$ cat src/rtl/cla_pipe_adder.sv
// cla_pipe_adder: pipelined carry-lookahead adder, one SEG = WIDTH/STAGES bit segment resolved per stage.
// Latency: operands accepted at edge N appear with out_valid=1 after edge N+STAGES-1.
// Backpressure: global stall, every stage holds while out_valid && !out_ready; in_ready = !out_valid || out_ready.
// Optional feature macro CLA_PIPE_SUB_EN: adds 'sub' (invert b at accept) and 'ovf' (signed overflow) ports.
module cla_pipe_adder #(
  parameter int WIDTH  = 32,
  parameter int STAGES = 4,
  parameter int BLK    = 4
) (
  input  logic             clk,
  input  logic             rst_n,
  input  logic             in_valid,
  output logic             in_ready,
  input  logic [WIDTH-1:0] a,
  input  logic [WIDTH-1:0] b,
  input  logic             ci,
  output logic             out_valid,
  input  logic             out_ready,
  output logic [WIDTH-1:0] s,
  output logic             co
`ifdef CLA_PIPE_SUB_EN
  ,
  input  logic             sub,
  output logic             ovf
`endif
);

  localparam int SEG = WIDTH / STAGES;
  localparam int NG  = SEG / BLK;

  if (WIDTH % STAGES != 0) begin : g_chk_width
    $fatal(1, "cla_pipe_adder: WIDTH must be a multiple of STAGES");
  end
  if (SEG % BLK != 0) begin : g_chk_blk
    $fatal(1, "cla_pipe_adder: WIDTH/STAGES must be a multiple of BLK");
  end

  // One segment add: returns {carry_out, sum}. Group carries are formed as
  // flat sum-of-products over group G/P terms, so no carry ripples from one
  // group into the next; bit carries inside a group derive from its group carry.
  function automatic logic [SEG:0] seg_add(input logic [SEG-1:0] x,
                                           input logic [SEG-1:0] y,
                                           input logic           cin);
    logic [SEG-1:0] g;
    logic [SEG-1:0] p;
    logic [SEG-1:0] c;
    logic [NG-1:0]  gg;
    logic [NG-1:0]  gp;
    logic [NG:0]    gc;
    logic           t;
    g = x & y;
    p = x ^ y;
    c = '0;
    for (int j = 0; j < NG; j++) begin
      gg[j] = 1'b0;
      gp[j] = 1'b1;
      for (int i = 0; i < BLK; i++) begin
        t = g[j*BLK+i];
        for (int m = i + 1; m < BLK; m++) t = t & p[j*BLK+m];
        gg[j] = gg[j] | t;
        gp[j] = gp[j] & p[j*BLK+i];
      end
    end
    for (int j = 0; j <= NG; j++) begin
      t = cin;
      for (int m = 0; m < j; m++) t = t & gp[m];
      gc[j] = t;
      for (int i = 0; i < j; i++) begin
        t = gg[i];
        for (int m = i + 1; m < j; m++) t = t & gp[m];
        gc[j] = gc[j] | t;
      end
    end
    for (int j = 0; j < NG; j++) begin
      for (int i = 0; i < BLK; i++) begin
        t = gc[j];
        for (int m = 0; m < i; m++) t = t & p[j*BLK+m];
        c[j*BLK+i] = t;
        for (int k = 0; k < i; k++) begin
          t = g[j*BLK+k];
          for (int m = k + 1; m < i; m++) t = t & p[j*BLK+m];
          c[j*BLK+i] = c[j*BLK+i] | t;
        end
      end
    end
    return {gc[NG], p ^ c};
  endfunction

  logic             w_adv;
  logic [WIDTH-1:0] w_b_in;

  assign w_adv    = !out_valid || out_ready;
  assign in_ready = w_adv;

`ifdef CLA_PIPE_SUB_EN
  assign w_b_in = b ^ {WIDTH{sub}};
`else
  assign w_b_in = b;
`endif

  for (genvar k = 0; k < STAGES; k++) begin : g_stg
    // Bits finished once this stage has registered, and operand bits still pending.
    localparam int DONE = SEG * (k + 1);
    localparam int REM  = WIDTH - DONE;

    logic            w_vld_in;
    logic            w_cin;
    logic [SEG-1:0]  w_x;
    logic [SEG-1:0]  w_y;
    logic [SEG:0]    w_res;
    logic [DONE-1:0] w_sum_nxt;
    logic            r_vld;
    logic            r_c;
    logic [DONE-1:0] r_sum;

    if (k == 0) begin : g_first
      assign w_vld_in  = in_valid;
      assign w_cin     = ci;
      assign w_x       = a[SEG-1:0];
      assign w_y       = w_b_in[SEG-1:0];
      assign w_sum_nxt = w_res[SEG-1:0];
    end else begin : g_next
      assign w_vld_in  = g_stg[k-1].r_vld;
      assign w_cin     = g_stg[k-1].r_c;
      assign w_x       = g_stg[k-1].g_op.r_a[SEG-1:0];
      assign w_y       = g_stg[k-1].g_op.r_b[SEG-1:0];
      assign w_sum_nxt = {w_res[SEG-1:0], g_stg[k-1].r_sum};
    end

    assign w_res = seg_add(w_x, w_y, w_cin);

    // Stage valid moves on every advance; data only loads behind a valid so outputs hold across bubbles.
    always_ff @(posedge clk or negedge rst_n) begin
      if (!rst_n) begin
        r_vld <= 1'b0;
        r_c   <= 1'b0;
        r_sum <= '0;
      end else if (w_adv) begin
        r_vld <= w_vld_in;
        if (w_vld_in) begin
          r_c   <= w_res[SEG];
          r_sum <= w_sum_nxt;
        end
      end
    end

    if (REM > 0) begin : g_op
      logic [REM-1:0] w_a_nxt;
      logic [REM-1:0] w_b_nxt;
      logic [REM-1:0] r_a;
      logic [REM-1:0] r_b;

      if (k == 0) begin : g_src_in
        assign w_a_nxt = a[WIDTH-1:SEG];
        assign w_b_nxt = w_b_in[WIDTH-1:SEG];
      end else begin : g_src_prev
        assign w_a_nxt = g_stg[k-1].g_op.r_a[REM+SEG-1:SEG];
        assign w_b_nxt = g_stg[k-1].g_op.r_b[REM+SEG-1:SEG];
      end

      // Skew registers carry the not-yet-added operand slices down the pipe.
      always_ff @(posedge clk or negedge rst_n) begin
        if (!rst_n) begin
          r_a <= '0;
          r_b <= '0;
        end else if (w_adv && w_vld_in) begin
          r_a <= w_a_nxt;
          r_b <= w_b_nxt;
        end
      end
    end
  end

  assign out_valid = g_stg[STAGES-1].r_vld;
  assign s         = g_stg[STAGES-1].r_sum;
  assign co        = g_stg[STAGES-1].r_c;

`ifdef CLA_PIPE_SUB_EN
  logic w_ovf_nxt;
  logic r_ovf;

  // Carry into the MSB is recovered as sum ^ a ^ b at the top bit.
  assign w_ovf_nxt = g_stg[STAGES-1].w_res[SEG] ^
                     (g_stg[STAGES-1].w_res[SEG-1] ^ g_stg[STAGES-1].w_x[SEG-1] ^
                      g_stg[STAGES-1].w_y[SEG-1]);

  // Overflow flag is registered with the last stage so it stays aligned with s/co.
  always_ff @(posedge clk or negedge rst_n) begin
    if (!rst_n) begin
      r_ovf <= 1'b0;
    end else if (w_adv && g_stg[STAGES-1].w_vld_in) begin
      r_ovf <= w_ovf_nxt;
    end
  end

  assign ovf = r_ovf;
`endif

endmodule
$ cat config.mk
export PLATFORM = asap7
export DESIGN_NAME = cla_pipe_adder
export DESIGN_NICKNAME = d
export VERILOG_FILES = /design/src/rtl/cla_pipe_adder.sv
export SDC_FILE = /design/constraint.sdc
export NUM_CORES = 1
export LEC_CHECK = 0
export ABC_AREA = 1
export ABC_CLOCK_PERIOD_IN_PS = 346
export BUFFER_PORTS_ARGS = -buffer_cell BUFx2_ASAP7_75t_R
export CAP_MARGIN = 20
export CORE_MARGIN = 2.5
export CORE_UTILIZATION = 59
export CORNER = TC
export DETAILED_ROUTE_END_ITERATION = 10
export PLACE_DENSITY = 0.92
export SLEW_MARGIN = 0
export SYNTH_ARGS = -nofsm -noshare
export SYNTH_HDL_FRONTEND = slang
export SYNTH_SLANG_ARGS = --single-unit
$ cat constraint.sdc
# times in ps, capacitances in fF
create_clock -name clk -period 346 [get_ports clk]
set_input_delay 17.3 -clock clk [delete_from_list [all_inputs] [get_ports clk]]
set_output_delay 17.3 -clock clk [all_outputs]
set_load 5 [all_outputs]
Word level (Yosys, flattened, before mapping)
Cells that the tools add are included.
{"block": "totals", "regBits": 184, "in_bits": 69, "output_inout_bits": 35, "word_cells": 231}
{"block": "classes", "n_bitwise": 204, "n_reduce_logical": 9}
{"operator": "$and A1 B1 Y1", "count": 108}
{"operator": "$or A1 B1 Y1", "count": 84}
{"operator": "$xor A8 B8 Y8", "count": 8}
{"operator": "$and A8 B8 Y8", "count": 4}
{"operator": "$reduce_and A2 Y1", "count": 4}
{"operator": "$logic_and A1 B1 Y1", "count": 3}
{"operator": "$logic_not A1 Y1", "count": 1}
{"operator": "$logic_or A1 B1 Y1", "count": 1}

Logic depth before layout (Yosys ltp)
Gate-level depths: netlist of the first run.
{"block": "logic_depth", "word_depth": 15, "mapped_depth": 11, "depth_no_buf": 11}

Worst setup path after synthesis of the first run
Ideal clock, no wire load.
{"block": "synth_timing", "path_type": "register to register", "startpoint": "reg g_stg[2].g_op.r_a[3]", "endpoint": "reg g_stg[3].r_sum[30] (netlist: s[30])", "setup_ps": 19.6, "t_arrival_ps": 252.4, "required_time_ps": 326.4, "setup_slack_ps": 74.0, "stages_incl_launch_ff": 9, "n_path_buf": 0, "synth_period_minus_slack_ps": 272.0, "cell_sequence": "DFFASRHQNx1 XOR2x2 NAND2x1 AOI21x1 OAI21x1 OA21x2 FAx1 AND3x1 AO21x1"}
{"block": "synth_via", "elab_chain_cells": 11, "word_cells_on_any_way": 16, "cone_classes": "16 x bitwise"}
{"element": "from (decl)", "line": "150", "rtl": "logic [REM-1:0] r_a;"}
{"element": "from (signal assigned)", "line": "167", "rtl": "r_a <= w_a_nxt;"}
{"element": "$xor A8 B8 Y8", "line": "52", "rtl": "p = x ^ y;"}
{"element": "$and A1 B1 Y1", "line": "59", "rtl": "for (int m = i + 1; m < BLK; m++) t = t & p[j*BLK+m];"}
{"element": "$or A1 B1 Y1 (3 in a row)", "line": "60", "rtl": "gg[j] = gg[j] | t;"}
{"element": "$or A1 B1 Y1 *", "line": "71", "rtl": "gc[j] = gc[j] | t;"}
{"element": "$and A1 B1 Y1 * (2 in a row)", "line": "77", "rtl": "for (int m = 0; m < i; m++) t = t & p[j*BLK+m];"}
{"element": "$or A1 B1 Y1 * (2 in a row)", "line": "82", "rtl": "c[j*BLK+i] = c[j*BLK+i] | t;"}
{"element": "$xor A8 B8 Y8 *", "line": "86", "rtl": "return {gc[NG], p ^ c};"}
{"element": "via g_stg[3].w_res[6]", "line": "110", "rtl": "logic [SEG:0] w_res;"}
{"element": "to (signal assigned)", "line": "142", "rtl": "r_sum <= w_sum_nxt;"}
{"element": "to (decl)", "line": "114", "rtl": "logic [DONE-1:0] r_sum;"}
The timed path passes the listed nets; every way through them passes the cells marked *.
A chain may end at the register's enable or synchronous reset.

Worst setup path in the final report of the first run
{"block": "layout_timing", "startpoint": "reg g_stg[3].r_vld (netlist: out_valid)", "endpoint": "out in_ready"}
{"block": "layout_via", "elab_chain_cells": 2}
{"element": "from (decl)", "line": "112", "rtl": "logic r_vld;"}
{"element": "from (signal assigned)", "line": "139", "rtl": "r_vld <= w_vld_in;"}
{"element": "$logic_not A1 Y1", "line": "92", "rtl": "assign w_adv = !out_valid || out_ready;"}
{"element": "$logic_or A1 B1 Y1", "line": "92"}
{"element": "to (decl)", "line": "13", "rtl": "output logic in_ready,"}
No other way between the ends.

==> flow_metrics.tcl, run 1 <==
set metrics [dict create \
    post-dp-hpwl_mm 1.780 \
    first_pass_iters 4 \
    antennaDiodeCount 0 \
    grt_util_m3 0.2032 \
    cts_setup_buffers 0 \
    gp_congestion 0.5653 \
    grt_first_pass_wirelength_mm 4.627 \
    dieHeight_um 19.72 \
    fmaxAchievable_ghz 2.955 \
    grt_overflow 0 \
    setup_ws_ps 7.601 \
    ys_seq_area_frac 0.5456 \
    grt_max_degree 75 \
    tightestPinTransition_ps 151.9 \
    rsz0062_at_grt "false" \
    min_period_ps 338.4 \
    m4_usage 0.02811 \
    min_path_cells 5 \
    mostFrequentLayoutCells "BUFx2, DFFASRHQNx1, TIEHIx1" \
    synth_fa_ha_area_frac 0.03558 \
    crit_chain "NOR2x2, BUFx6f, INVx2, BUFx2" \
    grt.total_usage 0.09251 \
    wire_per_inst_um 2.111 \
    ant_nets 0 \
    synthCells 821 \
    synth-seq-cells 184 \
    root_buffer "BUFx4" \
    final_core_utilization 0.7866 \
    clock-sinks 184 \
    netlist_area_um2 127.9 \
    grt.busiest_layer "M3" \
    cp_top_family "buffers and inverters" \
    endpoint_kind "output port" \
    final_max_slew_viol_count 0 \
    path_depth 4 \
    final_common_cell "BUFx2" \
    status "complete, no violations" \
    rows 53 \
    coreArea_um2 209.4 \
    skew_ps 10.56 \
    synth_comb_area_leader "compound AO/OA/AOI/OAI gates" \
    clk_pin_slew_worst_paths_ps 19 \
    tns_ps 0 \
    fin_cells 1418 \
    num_vias 9331 \
    p_leak_uw 0.1013 \
    syn2layout_area_growth_pct 28.84 \
    initial_core_util 0.6105 \
    synthFlopType "DFFASRHQNx1" \
    crit_path_max_fanout 18 \
    slew_headroom 0.5253 \
    max_stage_delay_ps 74 \
    arrival_ps 321 \
    worst_path_max_delay_cell "DFFASRHQNx1" \
    crit_type "flop to output port" \
    maxCapViolCount 0 \
    startpoint_type "flop" \
    clk_latency_ps 89 \
    drive_gt1_frac 0.3072 \
    first_global_vias 8691 \
    reg2reg_depth 6 \
    io_pins 104 \
    setup_viol 0 \
    m2_usage 0.1895 \
    power_density_mw_per_mm2 18330 \
    portBuffers 103 \
    worstPathRequired_ps 329 \
    yosys.area_share.xor_xnor 0.02634 \
    die_w_um 19.72 \
    drt_wl_total_mm 2.994 \
    dieArea_um2 388.9 \
    clock_path_buffers 2 \
    cts-buffers-inserted 17 \
    finalHoldViolations 0 \
    syn_avg_cell_area_um2 0.1557 \
    nets 1389 \
    cp_num_buf_inv 3 \
    h-tree-depth 4 \
    min_period_over_period 0.9780 \
    ir_drop_mv 6.147 \
    post-route-drc-count 0 \
    synth_cell_types 29 \
    hold_path.class "input pin to flop" \
    via_per_inst 6.580 \
    drt_iter0_markers 417 \
    pre_cts_ws_ps 51.11 \
    post-place-cells 1188 \
    synthSimpleGateAreaFrac 0.1537 \
    ys_warn_count 1 \
    synth-compound-area-share 0.1782 \
    cts_tree "done" \
    synth_async_sr_flop_share 1.000 \
]
## where the power goes
group / internal (uW) / total, uW / switching [uW]
Sequential: 946 / 1180 / 230
Clock: 233 / 478 / 245
Combinational: 619 / 1370 / 747
Total: 1800 / 3020 / 1220
## cells in the mapped netlist, types with 4 or more instances
library cell / count / area [um^2]
XNOR2x2: 6 / 0.9623
XOR2x2: 15 / 2.406
BUFx6f: 4 / 0.5832
BUFx2: 27 / 1.968
INVx1: 93 / 4.068
AOI22x1: 4 / 0.5832
OR3x1: 26 / 2.274
INVx2: 4 / 0.2333
OAI21x1: 48 / 5.599
NAND2x1: 22 / 1.925
AO21x1: 160 / 14.00
OR2x2: 5 / 0.4374
NOR2x2: 4 / 0.5832
AOI21x1: 10 / 1.166
NOR2x1: 148 / 12.95
AND3x1: 4 / 0.3499
DFFASRHQNx1: 184 / 69.75
BUFx3: 7 / 0.6124
OA21x2: 6 / 0.6124
AND2x2: 10 / 0.8748
FAx1: 21 / 4.287
## per-stage QoR
stage	instance area, um^2	power (uW)	hold WS [ps]
3_3_place_gp	145.0	2408	41.87
5_1_grt	164.7	3107	0.1386
2_1_floorplan	135.9	2237	-3.863
3_5_place_dp	145.0	2435	42.13
6_report	164.7	3020	2.141
4_1_cts	164.1	2978	0.2434
## cells by family (layout without fill, tap and decap cells)
group	after synthesis	count (layout)
buffers and inverters	137	445
xor gates and xnor gates	21	21
AOI/OAI and AO/OA	234	234
other	1	184
DFF	184	184
and+or+nand+nor	221	221
adders and majority gates	23	23
## path summary, 6_finish.rpt
kind                                                         from                                 to  slack, ps
worst min-delay path                                        a[26]  g_stg[0].g_op.r_a[18]$_DFFE_PN0P_          2
worst max-delay path                        out_valid$_DFFE_PN0P_                           in_ready          8
worst max register to register              out_valid$_DFFE_PN0P_  g_stg[0].g_op.r_b[13]$_DFFE_PN0P_         21
min in group asynchronous                                   rst_n      g_stg[2].r_sum[4]$_DFFE_PN0P_          7
max in group asynchronous                                   rst_n  g_stg[0].g_op.r_b[13]$_DFFE_PN0P_        275
worst min register to register  g_stg[0].g_op.r_a[21]$_DFFE_PN0P_  g_stg[1].g_op.r_a[13]$_DFFE_PN0P_         57
## layer usage
layer  wire, um  vias to the layer above
M1            -                     3345
M2          887                     5023
M3         1580                      846
M4          394                      117
M5          132                        0
M6            0                        0
M7            0                        -
## sequential cells by signal, indices dropped and copies added, names as in the netlist
signal	cells
co	1
g_stg.g_op.r_b	48
s	32
out_valid	1
g_stg.r_c	3
g_stg.g_op.r_a	48
g_stg.r_vld	3
g_stg.r_sum	48
## layout make-up
type	count	area (um^2)
sequential	184	69.75
multi-input combinational	499	50.37
fill	812	44.69
timing repair buffer	316	23.98
tie	184	8.048
inverter	97	4.316
clock buffer	18	3.572
tap	106	3.091
clock inverter	14	1.589
## worst reg2reg max path: cells and delay by family (launching register included)
kind            cells  stage delay (ps)
flops               1               74
compound gates      1               20
buf+inv             2               66
simple gates        3              143
## what timing repair did
item,4_1_cts,5_1_grt
hold buffers,190,8
setup endpoints to repair,1,0
hold endpoints to repair,145,8
Note: power is estimated with default switching activity, not from simulation.
==> run 2, diff against run 1 <==
ABC_AREA = default   (was 1)
PLACE_DENSITY = 0.93   (was 0.92)
==> run 2 against run 1 <==
Flip-flop and latch count unchanged. Area after synthesis decreased by 0.90%. Register-to-register slack improved by 14 ps. Combinational power increased by 7%. Power increased by 6.4%. Sequential share of layout area increased by 0.098 points. Via count decreased by 4.1%.
==> flow_metrics.tcl, run 2 <==
set metrics [dict create \
    status "complete, no violations" \
    fmaxAchievable_ghz 3.136 \
    synth_area_leader_cell "DFFASRHQNx1" \
    cp_num_buf_inv 5 \
    die_w_um 19.65 \
    grt_first_pass_wirelength_mm 4.334 \
    cts_tree "done" \
    rr_endpoint "g_stg[2].r_sum[23]$_DFFE_PN0P_" \
    synth-seq-cells 184 \
    ys_top_cells_by_area "DFFASRHQNx1, AOI21x1, AND2x2" \
    dieHeight_um 19.65 \
    drt_iter0_markers 254 \
    crit_chain "BUFx2, BUFx2, OA211x2, AO221x1, AO32x1, MAJx2, MAJx2, FAx1, INVx1, FAx1, BUFx2, AND3x1, BUFx2, AOI21x1" \
    synth_cell_types 36 \
    p_leak_uw 0.1072 \
    clock-sinks 184 \
    clk_pin_slew_worst_paths_ps 18 \
    worstPathRequired_ps 405 \
    yosys.area_share.xor_xnor 0.03418 \
    reg_top3 "g_stg.g_op.r_a (48), g_stg.g_op.r_b (48), g_stg.r_sum (48)" \
    path_common_cell "BUFx2" \
    syn2layout_area_growth_pct 29.71 \
    power_density_mw_per_mm2 19550 \
    synth_async_sr_flop_share 1.000 \
    cp_top_family "adder cells" \
    fill_cells 762 \
    startpoint_type "input pin" \
    hold_path.class "input pin to flop" \
    dieArea_um2 386.3 \
    synth_comb_area_leader "compound AO/OA/AOI/OAI gates" \
    netlist_area_um2 126.7 \
    portBuffers 103 \
    post-dp-hpwl_mm 1.719 \
    rows 53 \
    tightestPinTransition_ps 120.2 \
    ys_warn_count 1 \
    rsz0062_at_grt "false" \
    post-route-drc-count 0 \
    crit_type "input pin to flop" \
    min_from "a[27]" \
    min_path_cells 5 \
    root_buffer "BUFx4" \
    grt_max_degree 70 \
    drt_wl_total_mm 2.738 \
    post-place-cells 1137 \
    final_max_slew_viol_count 0 \
    synth_common_cells "DFFASRHQNx1, AND2x2, AO21x1" \
    synth-compound-area-share 0.1772 \
    reg2reg_slack_ps 34 \
    drive_gt1_frac 0.4190 \
    power_uw 3213 \
    first_global_vias 8262 \
    yosysMostFrequentCell "DFFASRHQNx1" \
    coreArea_um2 208.6 \
    num_vias 8944 \
    tns_ps 0 \
    initial_core_util 0.6073 \
    setup_viol 0 \
    worst_path_max_delay_cell "FAx1" \
    synthSimpleGateAreaFrac 0.1463 \
    reg2reg_depth 8 \
    grt.total_usage 0.08660 \
    grt_overflow 0 \
    max_stage_delay_ps 47 \
    skew_ps 6.398 \
    ir_drop_mv 6.033 \
    maxCapViolCount 0 \
    arrival_ps 378 \
    synthFlopType "DFFASRHQNx1" \
    cts-buffers-inserted 17 \
    wire_per_inst_um 1.997 \
    min_period_over_period 0.9216 \
    antennaDiodeCount 0 \
    crit_path_max_fanout 4 \
    gp_congestion 0.5746 \
    cts_setup_buffers 0 \
    clock_path_buffers 2 \
    ant_nets 0 \
    endpoint_kind "flop" \
    min_period_ps 318.9 \
    final_common_cell "BUFx2" \
    fin_cells 1371 \
    nets 1342 \
    clk_latency_ps 86 \
    slew_headroom 0.6243 \
    first_pass_iters 4 \
    holdBufCountCts 191 \
    hold_end "g_stg[0].g_op.r_a[19]$_DFFE_PN0P_" \
    io_pins 104 \
    via_per_inst 6.524 \
    h-tree-depth 4 \
    syn_avg_cell_area_um2 0.1654 \
    mostFrequentLayoutCells "BUFx2, DFFASRHQNx1, TIEHIx1" \
    ys_seq_area_frac 0.5505 \
    rr_startpoint "g_stg[1].g_op.r_b[0]$_DFFE_PN0P_" \
    final_core_utilization 0.7877 \
    synth_top_area_share 0.5505 \
    finalHoldViolations 0 \
    synthCells 766 \
    synth_fa_ha_area_frac 0.04005 \
]
[run 2: tightest hold or removal path, stage by stage]
cell	delay, ps
BUFx2	15
BUFx2	17
BUFx2	17
AO21x1	19
BUFx2	18
[run 2: per-layer routing]
| layer | track usage | up-vias | wire length, um |
|---|---|---|---|
| M2 | 0.1813 | 4865 | 847 |
| M1 | - | 3217 | - |
| M4 | 0.02417 | 104 | 317 |
| M6 | 0 | 0 | 0 |
| M5 | 0.03409 | 0 | 139 |
| M7 | 0 | - | 0 |
| M3 | 0.1825 | 758 | 1433 |
[run 2: how the worst max path moves through the flow]
stage / startpoint / end / slack, ps / cells after the start
floorplan: a[1] / g_stg[0].r_sum[7]$_DFFE_PN0P_ / 23 / 11
global placement: a[1] / g_stg[0].r_sum[7]$_DFFE_PN0P_ / 11 / 11
detailed placement: a[1] / g_stg[0].r_sum[7]$_DFFE_PN0P_ / 3 / 11
CTS: g_stg[2].g_op.r_b[1]$_DFFE_PN0P_ / s[31]$_DFFE_PN0P_ / 34 / 9
global route: g_stg[2].g_op.r_a[0]$_DFFE_PN0P_ / s[27]$_DFFE_PN0P_ / 26 / 9
finish: a[2] / g_stg[0].r_sum[7]$_DFFE_PN0P_ / 27 / 14
[run 2: cells by family after synthesis]
kind of cell,after synthesis
compound gates,210
xor+xnor,27
simple gates,210
fa+ha+maj,27
buf+inv,107
flops,184
other cells,1
[run 2: stage by stage]
stage | setup slack (ps) | cell area (um^2) | hold WS (ps)
6_report | 27.13 | 164.3 | 3.114
4_1_cts | 33.99 | 163.5 | 0.01921
2_1_floorplan | 22.76 | 134.7 | -3.863
3_3_place_gp | 11.48 | 144.1 | 41.46
3_5_place_dp | 2.891 | 144.1 | 42.06
5_1_grt | 25.74 | 164.3 | -0.2364
[run 2: where the power goes]
group / switching [uW] / internal [uW]
Combinational: 725 / 730
Clock: 244 / 250
Sequential: 240 / 1020
Total: 1210 / 2000
[run 2: area by class of cell]
class / count / area (um^2) / area share
tie cells: 184 / 8.048 / 0.04897
clock buffers: 21 / 3.922 / 0.02386
flip-flops and latches: 184 / 69.75 / 0.4244
inverters: 65 / 2.858 / 0.01739
repair buffers: 326 / 24.80 / 0.1509
multi-input cells: 474 / 50.39 / 0.3066
well taps: 106 / 3.091 / 0.01881
clock inverters: 11 / 1.487 / 0.009049
==> run 3, diff against run 2 <==
PLACE_DENSITY = default   (was 0.93)
PLACE_DENSITY_LB_ADDON = 0.3   (was default)
==> run 3 against run 2 <==
Register-to-register slack worse by 5 ps. Routed wire length is 13% lower. Sequential share of layout area is 0.30 points higher. Largest cell class unchanged. First-iteration DRC count is 9.8% lower. Combinational power hardly changed. Critical endpoint is now g_stg[0].g_op.r_a[14]$_DFFE_PN0P_.
==> flow_metrics.tcl, run 3 (same netlist as run 2, synthesis figures left out) <==
set metrics [dict create \
    final_max_slew_viol_count 0 \
    worstPathRequired_ps 412 \
    rr_endpoint "g_stg[0].g_op.r_a[14]$_DFFE_PN0P_" \
    coreArea_um2 208.6 \
    startpoint_type "flop" \
    slew_headroom 0.2937 \
    dieHeight_um 19.65 \
    placed_cell_area_um2 143.9 \
    post-dp-hpwl_mm 1.634 \
    ant_nets 0 \
    syn2layout_area_growth_pct 28.82 \
    status "complete, no violations" \
    via_per_inst 6.231 \
    rr_startpoint "out_valid$_DFFE_PN0P_" \
    clk_pin_slew_worst_paths_ps 18 \
    arrival_ps 383 \
    cts-buffers-inserted 17 \
    crit_path_max_fanout 34 \
    skew_ps 7.090 \
    die_w_um 19.65 \
    drive_gt1_frac 0.4153 \
    nets 1336 \
    grt_max_degree 80 \
    cts_tree "done" \
    crit_type "flop to flop" \
    maxCapViolCount 0 \
    root_buffer "BUFx4" \
    hold-worst-slack_ps 2.884 \
    pre_cts_ws_ps 7.283 \
    initial_core_util 0.6073 \
    mostFrequentLayoutCells "BUFx2, DFFASRHQNx1, TIEHIx1" \
    portBuffers 103 \
    clk_latency_ps 86 \
    post-route-drc-count 0 \
    hold_path.class "input pin to async pin" \
    antennaDiodeCount 0 \
    ir_drop_mv 6.004 \
    fin_area_um2 163.2 \
    power_density_mw_per_mm2 19380 \
    clock_path_buffers 2 \
    first_pass_iters 4 \
    clock-sinks 184 \
    rsz0062_at_grt "false" \
    tns_ps 0 \
    finalHoldViolations 0 \
    grt_overflow 0 \
    endpoint_kind "flop" \
    io_pins 104 \
    first_global_vias 7778 \
    dieArea_um2 386.3 \
    p_leak_uw 0.1061 \
    reg2reg_depth 7 \
    wire_per_inst_um 1.753 \
    num_vias 8493 \
    setup_viol 0 \
    tightestPinTransition_ps 226.0 \
    final_common_cell "BUFx2" \
    cts_resized 0 \
    gp_congestion 0.5522 \
    reg_top3 "g_stg.g_op.r_a (48), g_stg.g_op.r_b (48), g_stg.r_sum (48)" \
    grt_first_pass_wirelength_mm 3.906 \
    power_uw 3162 \
    reg2reg_slack_ps 30 \
    drt_iter0_markers 229 \
    h-tree-depth 4 \
    drt_wl_total_mm 2.389 \
    grt.total_usage 0.07675 \
    min_period_ps 316.5 \
    fmaxAchievable_ghz 3.160 \
    min_period_over_period 0.9147 \
    rows 53 \
    setup_ws_ps 29.52 \
]
## run 3: cell count changes in the layout (fill, tap and decap cells not counted)
cell / before / now
INVx3: 5 / 3
CKINVDCx6p67: 1 / 0
BUFx6f: 8 / 6
INVx6: 3 / 0
BUFx8: 1 / 0
BUFx2: 305 / 301
INVx5: 1 / 3
INVx4: 0 / 2
BUFx3: 12 / 13
## run 3: how the worst max path moves through the flow
stage | from | endpoint | slack [ps]
6_report | out_valid$_DFFE_PN0P_ | g_stg[0].g_op.r_a[14]$_DFFE_PN0P_ | 30
4_1_cts | g_stg[2].g_op.r_b[1]$_DFFE_PN0P_ | s[31]$_DFFE_PN0P_ | 35
3_5_place_dp | a[1] | g_stg[0].r_sum[7]$_DFFE_PN0P_ | 7
3_3_place_gp | a[1] | g_stg[0].r_sum[7]$_DFFE_PN0P_ | 11
5_1_grt | out_valid$_DFFE_PN0P_ | g_stg[0].g_op.r_b[3]$_DFFE_PN0P_ | 19
2_1_floorplan | a[1] | g_stg[0].r_sum[7]$_DFFE_PN0P_ | 23
## run 3: critical path: stages, from the launching register on
cell         delay, ps
DFFASRHQNx1         64
NOR2x1              42
INVx2               32
AND2x2              45
BUFx6f              37
NOR2x1              19
AO21x1              20
BUFx2               19
## run 3: metrics by stage
step / utilization / std cells
3_5_place_dp: 0.6897 / 1136
6_report: 0.7823 / 1363
5_1_grt: 0.7823 / 1363
4_1_cts: 0.7798 / 1356
3_3_place_gp: 0.6897 / 1136
2_1_floorplan: - / 949
## run 3: routing by layer
layer  wire length (um)  track usage  part of all wire  vias to the layer above
M3                 1145       0.1483              0.48                      530
M2                  855       0.1743              0.36                     4671
M5                   98      0.02603             0.041                        4
M1                    -            -                 -                     3202
M6                    0            0                 0                        2
M4                  289      0.02830              0.12                       84
M7                    1            0           0.00042                        -
## run 3: repair_timing
action	in CTS	in global routing
hold endpoints to repair	112	7
hold buffers	190	7
setup buffers	0	0
## run 3: layout make-up
type	instances	area, um^2
sequential	184	69.75
multi-input combinational	474	50.39
fill	975	45.43
timing repair buffer	320	24.13
tie	184	8.048
clock buffer	21	3.922
tap	106	3.091
inverter	65	2.858
clock inverter	9	1.021
## run 3: power by group
group,internal [uW],switching (uW)
Combinational,727,704
Sequential,1020,232
Clock,245,230
